**src/rtl/branch_sequencer.sv**
```systemverilog
// Control-step sequencer for the Mini SRC conditional-branch path: fetch (T0-T2),
// branch execute (T3-T6), memory wait in T1W, and a saturating taken-branch counter.
module branch_sequencer #(
    parameter logic [4:0] BR_OPCODE = 5'b10010,
    parameter int         CNT_W     = 16
) (
    input  logic             Clock,
    input  logic             Clear,
    input  logic             Start,
    input  logic             MemReady,
    input  logic [31:0]      IR,
    input  logic             CON,
    output logic             PCout,
    output logic             MARin,
    output logic             IncPC,
    output logic             Zin,
    output logic             Zlowout,
    output logic             PCin,
    output logic             Read,
    output logic             MDRin,
    output logic             MDRout,
    output logic             IRin,
    output logic             Gra,
    output logic             Rout,
    output logic             CONin,
    output logic             Yin,
    output logic             Cout,
    output logic             ADD,
    output logic             Busy,
    output logic             Done,
    output logic             NotBranch,
    output logic [CNT_W-1:0] TakenCount
);

    typedef enum logic [3:0] {
        IDLE, T0, T1, T1W, T2, T3, T4, T5, T6
    } state_t;

    state_t           state_q, state_d;
    logic [CNT_W-1:0] cnt_q, cnt_d;
    logic             is_br;
    logic             unused_ir;

    assign is_br     = (IR[31:27] == BR_OPCODE);
    assign unused_ir = ^IR[26:0];

    always_comb begin
        state_d = state_q;
        cnt_d   = cnt_q;
        unique case (state_q)
            IDLE: if (Start) state_d = T0;
            T0:   state_d = T1;
            T1:   state_d = T1W;
            T1W:  if (MemReady) state_d = T2;
            T2:   state_d = T3;
            T3:   state_d = is_br ? T4 : IDLE;
            T4:   state_d = T5;
            T5:   state_d = T6;
            T6: begin
                state_d = IDLE;
                // Counter sticks at all-ones rather than wrapping.
                if (CON && (cnt_q != {CNT_W{1'b1}})) cnt_d = cnt_q + 1'b1;
            end
            default: state_d = IDLE;
        endcase
    end

    always_ff @(posedge Clock or posedge Clear) begin
        if (Clear) begin
            state_q <= IDLE;
            cnt_q   <= '0;
        end else begin
            state_q <= state_d;
            cnt_q   <= cnt_d;
        end
    end

    // Enables decode straight from the state register so Clear blanks them at once.
    always_comb begin
        PCout     = 1'b0;
        MARin     = 1'b0;
        IncPC     = 1'b0;
        Zin       = 1'b0;
        Zlowout   = 1'b0;
        PCin      = 1'b0;
        Read      = 1'b0;
        MDRin     = 1'b0;
        MDRout    = 1'b0;
        IRin      = 1'b0;
        Gra       = 1'b0;
        Rout      = 1'b0;
        CONin     = 1'b0;
        Yin       = 1'b0;
        Cout      = 1'b0;
        ADD       = 1'b0;
        Done      = 1'b0;
        NotBranch = 1'b0;
        Busy      = (state_q != IDLE);
        unique case (state_q)
            IDLE: ;
            T0: begin
                PCout = 1'b1;
                MARin = 1'b1;
                IncPC = 1'b1;
                Zin   = 1'b1;
            end
            T1: begin
                Zlowout = 1'b1;
                PCin    = 1'b1;
                Read    = 1'b1;
            end
            T1W: begin
                Read  = 1'b1;
                MDRin = 1'b1;
            end
            T2: begin
                MDRout = 1'b1;
                IRin   = 1'b1;
            end
            T3: begin
                if (is_br) begin
                    Gra   = 1'b1;
                    Rout  = 1'b1;
                    CONin = 1'b1;
                end else begin
                    Done      = 1'b1;
                    NotBranch = 1'b1;
                end
            end
            T4: begin
                PCout = 1'b1;
                Yin   = 1'b1;
            end
            T5: begin
                Cout = 1'b1;
                ADD  = 1'b1;
                Zin  = 1'b1;
            end
            T6: begin
                Zlowout = 1'b1;
                PCin    = CON;
                Done    = 1'b1;
            end
            default: ;
        endcase
    end

    assign TakenCount = cnt_q;

endmodule

```
**config.mk**
```make
export PLATFORM = ihp-sg13g2
export DESIGN_NAME = branch_sequencer
export DESIGN_NICKNAME = d
export VERILOG_FILES = /design/src/rtl/branch_sequencer.sv
export SDC_FILE = /design/constraint.sdc
export NUM_CORES = 1
export LEC_CHECK = 0
export BUFFER_PORTS_ARGS = -buffer_cell sg13g2_buf_2
export CORE_MARGIN = 35
export CORE_UTILIZATION = 50
export CTS_BUF_LIST = sg13g2_buf_2
export CTS_CLUSTER_DIAMETER = 30
export CTS_CLUSTER_SIZE = 4
export DETAILED_ROUTE_END_ITERATION = 7
export GPL_ROUTABILITY_DRIVEN = 0
export PLACE_DENSITY = 0.88
export REMOVE_ABC_BUFFERS = 1
export SETUP_SLACK_MARGIN = 0.5
export SYNTH_ARGS = -nofsm -noshare
export SYNTH_HDL_FRONTEND = slang
export SYNTH_SLANG_ARGS = --single-unit
```
**constraint.sdc**
```tcl
create_clock -name Clock -period 2 [get_ports Clock]
set_clock_uncertainty 0.2 [all_clocks]
set_input_delay 0.1 -clock Clock [delete_from_list [all_inputs] [get_ports Clock]]
set_output_delay 0.1 -clock Clock [all_outputs]
set_load 0.005 [all_outputs]
```
==> flow_summary.toml, run 1 <==
[outcome]
outcome = "completed"

[yosys]
syn-mean-instance-area_um2 = 16.01
yosysSeqAreaShare = 0.4745
ys_top_cells_by_area = "sg13g2_dfrbpq_1 (47%), sg13g2_a21oi_1 (4.8%), sg13g2_nand4_1 (3.7%), sg13g2_and2_1 (3.5%), sg13g2_xnor2_1 (3.5%)"
ys.warnings.count = 1
post_synth_inst_count = 129
flip_flop_and_latch_count_after_synthesis = 20
synth_top_area_cell = "sg13g2_dfrbpq_1"
synth_area_um2 = 2065
synth_top_area_share = 0.4745
synth.distinct_cells = 26

[clock_network]
clock-root-buffer = "sg13g2_buf_2"
cts_tree = "built"
cts_buffers = 5
clock_latency_ps = 200
postCtsResizedCells = 0
clkTransAtPathRegs_ps = 60
max-clock-path-buffers = 2
cts.htree.levels = 2
clock-sinks = 20

[die]
io_pins = 72
die_width_um = 134.3
dieHeight_um = 134.3
nWellTaps = 0
die-area_um2 = 18030
initial_utilization = 0.5348
rows = 16
core_region_area_um2 = 3861

[min_path]
holdCritPathClass = "primary input to flop"
holdCritStartpoint = "IR[29]"

[setup_path]
timing.critical_path.from = "state_q[2]"
worst-r2r-setup-slack_ps = 600
cp.required_ps = 1880
crit_path_end_kind = "flop"
setup.worst_path.start_class = "flop"
worstReg2RegEnd = "TakenCount[12]"
setup.worst_path.class = "flop to flop"
worstSetupEndpoint = "TakenCount[12]"
worstPathMaxFanout = 8
cp_data_arrival_time_ps = 1280
worstReg2RegStart = "state_q[2]"
rr_worst_depth = 5

[sta]
rsz0062_at_grt = "false"
max_freq_ghz = 0.7145
final_hold_vio_count = 0
period_minus_slack_ps = 1400
setup-tns-final_ps = 0
finalSetupViolations = 0
worstMarginPinSlew_ps = 281.2
slew_headroom = 0.8878
drv_fanout = 0
worst_slack_ps = 600.3
hold_slack_ps = 1.047
report.final.slew_viol_count = 0
post-route-period-util = 0.6998

[placement]
place_worst_setup_slack_ps = 630.5
dp.final_hpwl_um = 4303
numPortBuffers = 44
place.detailed.instances = 170

[cells_and_area]
diodes = 0
syn2layout_area_growth_pct = 21.27
final_nets = 217
final.fill_count = 202
final_util = 0.6485
post_layout_nonfiller_instances = 178
final_layout_size_suffix_gt1_frac = 0.2921

[routing]
dr_wl_metal3_um = 1676
metal2_wire_length_um = 3411
antenna_left = 0
metal4_wirelength_um = 137
vias = 1092
drtPass1Iterations = 4
route.final.wire_length_um = 5225
drt_drc_violations_left = 0
starting_drt_drc_count = 56
avgRoutedWirePerCell_um = 29.35
vias_per_cell = 6.135

[grt]
grt_remaining_overflow = 0
grt_overall_usage = 0.03917
grt_pass1_wl_um = 7502
grt_antenna_before_repair = 0
maximum_number_of_pins_on_one_net_before_global_route_repair = 9
grt_pass1_vias = 994

[job]
max-cap-violations = 0

[power]
max-vdd-ir-drop_v = 0.007179
leakage_power_of_the_design_nw = 97.95
power_density_nw_per_um2 = 450.6
-- cell usage in the layout (no fill, tap or decap), types with 4 or more instances in the layout --
cell | Yosys | routed
sg13g2_nand2b_1 | 7 | 7
sg13g2_a21oi_1 | 11 | 11
sg13g2_nand4_1 | 7 | 7
sg13g2_buf_1 | 7 | 6
sg13g2_and3_1 | 4 | 4
sg13g2_nand3_1 | 6 | 6
sg13g2_nor3_1 | 4 | 4
sg13g2_dfrbpq_1 | 20 | 20
sg13g2_nand2_1 | 7 | 7
sg13g2_nor2_1 | 9 | 9
sg13g2_o21ai_1 | 5 | 5
sg13g2_and2_1 | 8 | 8
sg13g2_buf_2 | 0 | 49
sg13g2_xnor2_1 | 5 | 5
sg13g2_inv_1 | 8 | 8
-- per-stage QoR --
| stage | area [µm²] | power [mW] |
|---|---|---|
| 4_1_cts | 2504 | 1.125 |
| 6_report | 2504 | 1.128 |
| 3_3_place_gp | 2410 | 0.9791 |
| 2_1_floorplan | 1967 | 0.8045 |
| 5_1_grt | 2504 | 1.176 |
| 3_5_place_dp | 2410 | 0.9965 |
-- sequential cells by signal, indices dropped and copies added, names as in the netlist --
register    count
state_q         4
TakenCount     16
-- where the power goes --
group | switching, mW | internal [mW] | total [mW]
clock network | 0.0837 | 0.0497 | 0.133
registers | 0.0442 | 0.592 | 0.637
logic | 0.195 | 0.163 | 0.358
total | 0.323 | 0.805 | 1.13
-- layer usage --
| metal | vias to the layer above | share of wire | track usage |
|---|---|---|---|
| Metal1 | 556 | - | - |
| Metal3 | 28 | 0.32 | 0.04476 |
| Metal4 | 0 | 0.026 | 0 |
| Metal2 | 508 | 0.65 | 0.1204 |
| Metal5 | - | 0 | 0 |
-- repair_timing --
action	in CTS	in global routing
setup endpoints to repair	0	0
endpoints found under the hold margin	6	0
setup buffers	0	0
hold buffers	3	0
-- Yosys cell counts --
cell type	instances
sg13g2_or3_2	1
sg13g2_mux2_1	3
sg13g2_or2_1	2
sg13g2_nand3b_1	2
sg13g2_xnor2_1	5
sg13g2_nand3_1	6
sg13g2_nor2_1	9
sg13g2_a21oi_1	11
sg13g2_and3_1	4
sg13g2_nor3_1	4
sg13g2_xor2_1	1
sg13g2_and4_1	2
sg13g2_buf_8	2
sg13g2_inv_1	8
sg13g2_nand2_1	7
sg13g2_dfrbpq_1	20
sg13g2_a21o_1	2
sg13g2_and2_1	8
sg13g2_nand4_1	7
sg13g2_a22oi_1	1
sg13g2_o21ai_1	5
sg13g2_nor4_1	2
sg13g2_nand2b_1	7
sg13g2_nor3_2	2
sg13g2_nor2b_1	1
sg13g2_buf_1	7
-- area by class of cell --
type	count	area, µm²	area share
Sequential cell	20	979.8	0.3913
Multi-Input combinational cell	92	943.5	0.3768
Timing Repair Buffer	53	491.7	0.1964
Clock buffer	5	45.36	0.01812
Inverter	8	43.55	0.01739
-- cell families (layout without fill, tap and decap cells) --
group                     after synthesis  count (layout)  synth area share
and+or+nand+nor                        64              64            0.3005
DFF                                    20              20            0.4745
AOI/OAI and AO/OA                      19              19           0.08786
buffers and inverters                  17              66           0.06854
xor gates and xnor gates                6               6           0.04218
muxes                                   3               3           0.02636
-- worst max-delay path, stage by stage, from the launching register on --
cell and delay, ps:
sg13g2_dfrbpq_1 260, sg13g2_or2_1 200, sg13g2_nor3_2 170, sg13g2_buf_1 190
sg13g2_nand4_1 150, sg13g2_xnor2_1 120
-- how the worst min path moves through the flow --
stage / endpoint / slack, ps / cells past startpoint
6_report: state_q[2] / 1 / 4
5_1_grt: state_q[2] / 30 / 4
4_1_cts: state_q[2] / 9 / 4
3_5_place_dp: TakenCount[13] / 80 / 1
3_3_place_gp: TakenCount[13] / 80 / 1
2_1_floorplan: state_q[2] / 10 / 2
(Power assumes the default switching activity.)
==> run 2, diff against run 1 <==
--- a/config.mk
+++ b/config.mk
@@ -7,13 +7,13 @@
 export LEC_CHECK = 0
 export BUFFER_PORTS_ARGS = -buffer_cell sg13g2_buf_2
 export CORE_MARGIN = 35
-export CORE_UTILIZATION = 50
+export CORE_UTILIZATION = 42
 export CTS_BUF_LIST = sg13g2_buf_2
 export CTS_CLUSTER_DIAMETER = 30
 export CTS_CLUSTER_SIZE = 4
 export DETAILED_ROUTE_END_ITERATION = 7
 export GPL_ROUTABILITY_DRIVEN = 0
-export PLACE_DENSITY = 0.88
+export PLACE_DENSITY = 0.78
 export REMOVE_ABC_BUFFERS = 1
 export SETUP_SLACK_MARGIN = 0.5
 export SYNTH_ARGS = -nofsm -noshare
==> constraint.sdc (replaced) <==
create_clock -name Clock -period 1.15 [get_ports Clock]
set_clock_uncertainty 0.2 [all_clocks]
set_input_delay 0.0575 -clock Clock [delete_from_list [all_inputs] [get_ports Clock]]
set_output_delay 0.0575 -clock Clock [all_outputs]
set_load 0.005 [all_outputs]
==> flow_summary.toml, run 2 (synthesis gave the netlist of run 1 again) <==
[outcome]
outcome = "complete, but fails checks"
violated_checks = "hold timing, setup timing"

[placement]
dp.final_hpwl_um = 4558
placement_cell_area_um2 = 2625
numPortBuffers = 44
place.detailed.instances = 199

[routing]
vias_per_cell = 6.217
metal2_wire_length_um = 4657
dr_wl_metal3_um = 2448
antenna_left = 0
vias = 1430
route.final.wire_length_um = 7406
drt_drc_violations_left = 0
starting_drt_drc_count = 136
drtPass1Iterations = 4
highest-signal-layer = "Metal5"
metal4_wirelength_um = 289
avgRoutedWirePerCell_um = 32.20

[grt]
grt_antenna_before_repair = 0
grt_overall_usage = 0.04384
maximum_number_of_pins_on_one_net_before_global_route_repair = 9
grt_pass1_vias = 1259
grt_remaining_overflow = 0
grt_pass1_wl_um = 9511

[sta]
final_hold_vio_count = 7
worst_slack_ps = -175.7
hold_slack_ps = -128.0
worstMarginPinSlew_ps = 276.0
slew_headroom = 0.8899
rsz0062_at_grt = "true"
finalSetupViolations = 28
post-route-period-util = 1.153
report.final.slew_viol_count = 0
max_freq_ghz = 0.7543
setup-tns-final_ps = -2191
period_minus_slack_ps = 1326
drv_fanout = 0

[clock_network]
cts_tree = "built"
cts.htree.levels = 2
cts_buffers = 5
clock-sinks = 20
clock-root-buffer = "sg13g2_buf_2"
max-clock-path-buffers = 2
clkTransAtPathRegs_ps = 70
clock_latency_ps = 190

[die]
core_region_area_um2 = 4473
io_pins = 72
die_width_um = 140.1
dieHeight_um = 140.1
nWellTaps = 0
initial_utilization = 0.4617
rows = 17
die-area_um2 = 19630

[setup_path]
setup.worst_path.start_class = "flop"
setup.worst_path.class = "flop to flop"
crit_path_end_kind = "flop"
cp.required_ps = 1030
worstPathMaxFanout = 5
cp_data_arrival_time_ps = 1210

[cells_and_area]
largest_register_ff_count = 16
regArea_um2 = 1002
final.fill_count = 143
post_layout_nonfiller_instances = 230
diodes = 0
fin_area_um2 = 3622
mostFrequentLayoutCells = "sg13g2_buf_2 (53), sg13g2_buf_8 (28), sg13g2_buf_1 (24)"
mostFrequentLayoutCell = "sg13g2_buf_2"
final_nets = 269
final_layout_size_suffix_gt1_frac = 0.5435
syn2layout_area_growth_pct = 75.40
multi_input_combinational_cell_area_um2 = 1054

[job]
max-cap-violations = 0

[power]
leakage_power_of_the_design_nw = 102.9
power_density_nw_per_um2 = 769.6
max-vdd-ir-drop_v = 0.01139

[min_path]
holdCritPathClass = "primary input to flop"
==> run 2: what timing repair did <==
| action | 4_1_cts | 5_1_grt |
|---|---|---|
| setup buffers | 12 | 14 |
| pin swaps | 25 | 13 |
| setup endpoints to repair | 55 | 55 |
| endpoints found under the hold margin | 7 | 5 |
| gates resized for setup | 84 | 25 |
==> run 2: power by group <==
part,internal (mW),switching [mW]
registers,1.04,0.0420
clock network,0.0870,0.155
logic,0.851,0.612
total,1.98,0.809
==> run 2: path summary, 6_finish.rpt <==
check                               start              to  slack, ps  cells past startpoint
setup / recovery            TakenCount[3]   TakenCount[9]       -180                      5
hold / removal                   MemReady      state_q[2]       -130                      3
setup reg to reg            TakenCount[3]   TakenCount[9]       -180                      5
hold reg to reg            TakenCount[13]  TakenCount[13]        110                      1
max in group asynchronous           Clear  TakenCount[12]        540                      3
min in group asynchronous           Clear      state_q[2]        -10                      2
==> run 2: per-layer routing <==
layer,global-route usage,vias up
Metal1,-,661
Metal3,0.05233,75
Metal4,0,4
Metal2,0.1317,690
Metal5,0,-
==> run 2: final cells by class <==
class,instances,share of cell area
Sequential cell,20,0.2766
Timing Repair Buffer,105,0.4048
Multi-Input combinational cell,92,0.2911
Inverter,8,0.01503
Clock buffer,5,0.01253
==> run 2: worst max-delay path, cell delays in order (launching register included) <==
cell	delay, ps
sg13g2_dfrbpq_1	200
sg13g2_nand4_1	170
sg13g2_nor3_2	200
sg13g2_buf_2	150
sg13g2_nand4_1	140
sg13g2_mux2_1	160
==> run 2: stage by stage <==
| step | utilization | setup slack (ps) | power (mW) |
|---|---|---|---|
| after floorplan | - | -114.8 | 1.399 |
| after global placement | 0.5870 | -46.99 | 1.769 |
| after detailed placement | 0.5870 | -72.87 | 1.789 |
| after CTS | 0.7396 | -64.98 | 2.490 |
| after global routing | 0.8097 | -192.2 | 2.891 |
| final | 0.8097 | -175.7 | 2.787 |
==> run 3, diff against run 2 <==
--- a/config.mk
+++ b/config.mk
@@ -5,15 +5,16 @@
 export SDC_FILE = /design/constraint.sdc
 export NUM_CORES = 1
 export LEC_CHECK = 0
+export ABC_AREA = 1
 export BUFFER_PORTS_ARGS = -buffer_cell sg13g2_buf_2
 export CORE_MARGIN = 35
-export CORE_UTILIZATION = 42
+export CORE_UTILIZATION = 43
 export CTS_BUF_LIST = sg13g2_buf_2
 export CTS_CLUSTER_DIAMETER = 30
 export CTS_CLUSTER_SIZE = 4
 export DETAILED_ROUTE_END_ITERATION = 7
 export GPL_ROUTABILITY_DRIVEN = 0
-export PLACE_DENSITY = 0.78
+export PLACE_DENSITY = 0.79
 export REMOVE_ABC_BUFFERS = 1
 export SETUP_SLACK_MARGIN = 0.5
 export SYNTH_ARGS = -nofsm -noshare
==> flow_summary.toml, run 3 <==
[routing]
antenna_left = 0
dr_wl_metal3_um = 3334
metal2_wire_length_um = 3796
vias_per_cell = 5.521
drt_drc_violations_left = 0
metal4_wirelength_um = 547
starting_drt_drc_count = 143
avgRoutedWirePerCell_um = 26.48
route.final.wire_length_um = 7679
vias = 1601
drtPass1Iterations = 4

[setup_path]
worstReg2RegEnd = "TakenCount[8]"
crit_path_end_kind = "flop"
rr_worst_depth = 14
path_cells = "inv_2 > nor3_2 > nand4_1 > buf_1 > buf_1 > buf_1 > buf_1 > buf_1 > buf_1 > buf_1 > o21ai_1 > nor2b_1 > nand3_1 > nand2_1"
setup.worst_path.start_class = "flop"
worst-r2r-setup-slack_ps = -700
worst_path_most_repeated_cell = "sg13g2_buf_1"
worst_path_max_delay_cell = "sg13g2_dfrbpq_1"
worstReg2RegStart = "TakenCount[2]"
cp_slowest_stage_delay_ps = 210
cp.required_ps = 1030
setup.worst_path.class = "flop to flop"
cp_data_arrival_time_ps = 1720
worstPathMaxFanout = 2

[clock_network]
cts.htree.levels = 2
clock-root-buffer = "sg13g2_buf_2"
cts_buffers = 5
cts_tree = "built"
clkTransAtPathRegs_ps = 60
max-clock-path-buffers = 2
clock_latency_ps = 200
clock-sinks = 20

[power]
leakage_power_of_the_design_nw = 87.36
power.net_switching_uw = 697.2
total_power_mw = 2.405
cellInternalPower_mw = 1.708
max-vdd-ir-drop_v = 0.01046
clock_share_of_power = 0.095
combinationalPowerShare = 0.448
power_density_nw_per_um2 = 627.9
power_frac_seq = 0.457
swShare = 0.2899

[yosys]
synth.top_cells.by_count = "sg13g2_nand2_1 (38), sg13g2_dfrbpq_1 (20), sg13g2_nand3_1 (18), sg13g2_inv_1 (15), sg13g2_nor2_1 (14)"
yosysSeqAreaShare = 0.4553
synth_most_common_cell = "sg13g2_nand2_1"
ys_top_cells_by_area = "sg13g2_dfrbpq_1 (46%), sg13g2_nand2_1 (13%), sg13g2_nand3_1 (7.6%), sg13g2_nor2_1 (4.7%), sg13g2_inv_1 (3.8%)"
prevailing_post_synth_register_cell = "sg13g2_dfrbpq_1"
ys.warnings.count = 1
synth_area_um2 = 2152
synth_top_area_share = 0.4553
flip_flop_and_latch_count_after_synthesis = 20
syn-mean-instance-area_um2 = 13.88
post_synth_inst_count = 155
synth.distinct_cells = 22
synth_top_area_cell = "sg13g2_dfrbpq_1"

[grt]
grt_overall_usage = 0.04610
grt_antenna_before_repair = 0
grt_pass1_wl_um = 10070
maximum_number_of_pins_on_one_net_before_global_route_repair = 9
top_usage_layer = "Metal2"
grt_pass1_vias = 1489
use_metal3 = 0.07788
grt_util_metal2 = 0.1082
grt_remaining_overflow = 0
grt_util_metal4 = 0.001344

[die]
rows = 17
die-area_um2 = 19810
nWellTaps = 0
die_width_um = 140.7
initial_utilization = 0.4746
core_region_area_um2 = 4534
dieHeight_um = 140.7
io_pins = 72

[cells_and_area]
regArea_um2 = 1005
final_layout_size_suffix_gt1_frac = 0.4966
syn2layout_area_growth_pct = 77.99
final_util = 0.8447
multi_input_combinational_cell_area_um2 = 1089
final_nets = 329
mostFrequentLayoutCells = "sg13g2_buf_2 (62), sg13g2_buf_1 (52), sg13g2_nand2_1 (30)"
post_layout_nonfiller_instances = 290
diodes = 0
mostFrequentLayoutCell = "sg13g2_buf_2"
largest_register_ff_count = 16
final.fill_count = 163

[placement]
place.detailed.instances = 236
dp.final_hpwl_um = 4761
numPortBuffers = 44

[sta]
slew_headroom = 0.9267
drv_fanout = 0
finalSetupViolations = 31
worstMarginPinSlew_ps = 183.8
period_minus_slack_ps = 1846
worst_slack_ps = -695.6
final_hold_vio_count = 5
max_freq_ghz = 0.5418
rsz0062_at_grt = "true"
hold_slack_ps = -31.27
post-route-period-util = 1.605
setup-tns-final_ps = -10760
report.final.slew_viol_count = 0

[outcome]
violated_checks = "hold timing, setup timing"
outcome = "complete, but fails checks"

[min_path]
worstHoldEndpoint = "state_q[2]"
hold-path-cell-count = 3
holdCritStartpoint = "Start"
holdCritPathClass = "primary input to flop"

[job]
max-cap-violations = 0
## run 3: changes by cell type in the layout (fill, tap and decap cells not counted), sizes merged, moves of 5 or more
cell,change
a21oi,-9
and2,-7
buf,+34
inv,+8
nand2,+34
nand2b,-5
nand3,+12
nor2,+5
## run 3: kinds of logic after synthesis
group	Yosys count	synth area share
AOI/OAI and AO/OA	8	0.03373
and+or+nand+nor	93	0.3642
buffers and inverters	25	0.08600
DFF	20	0.4553
xor gates and xnor gates	9	0.06071
## run 3: cell type report
class	count	area share
Timing Repair Buffer	139	0.4112
Clock buffer	5	0.01184
Multi-Input combinational cell	110	0.2842
Sequential cell	20	0.2624
Inverter	16	0.03032
## run 3: worst max path at each step
stage / startpoint / endpoint / cells past startpoint
finish: TakenCount[2] / TakenCount[8] / 14
global route: TakenCount[2] / TakenCount[8] / 14
CTS: TakenCount[2] / TakenCount[2] / 11
detailed placement: TakenCount[3] / TakenCount[2] / 11
global placement: TakenCount[2] / TakenCount[3] / 11
floorplan: TakenCount[0] / TakenCount[0] / 10
## run 3: layer usage
layer   vias to the layer above  part of all wire
Metal5                        -                 0
Metal3                       73              0.43
Metal2                      751              0.49
Metal4                        0             0.071
Metal1                      777                 -
## run 3: power by group through the flow
stage          Clock (mW)  Sequential, mW  Combinational [mW]
3_5_place_dp            0            1.08               0.576
4_1_cts             0.237            1.08               0.897
5_1_grt             0.262            1.10                1.15
3_3_place_gp            0            1.08               0.561
2_1_floorplan           0            1.09               0.231
6_report            0.229            1.10                1.08
## run 3: through the flow
step / setup slack, ps / cell area [µm²]
global route: -810.7 / 3830
global placement: -399.7 / 2818
floorplan: -990.4 / 2056
detailed placement: -540.9 / 2818
finish: -695.6 / 3830
CTS: -534.6 / 3496
## run 3: critical path: cells and delay by family (launching register included)
family,cells,cell delay [ps]
AOI/OAI and AO/OA,1,120
and+or+nand+nor,5,620
DFF,1,210
buffers and inverters,8,560
## run 3: what timing repair did
action / in CTS / in global routing
setup buffers: 40 / 9
gates resized for setup: 69 / 41
pin swaps: 14 / 21
endpoints found under the setup margin: 63 / 55
hold endpoints to repair: 8 / 6
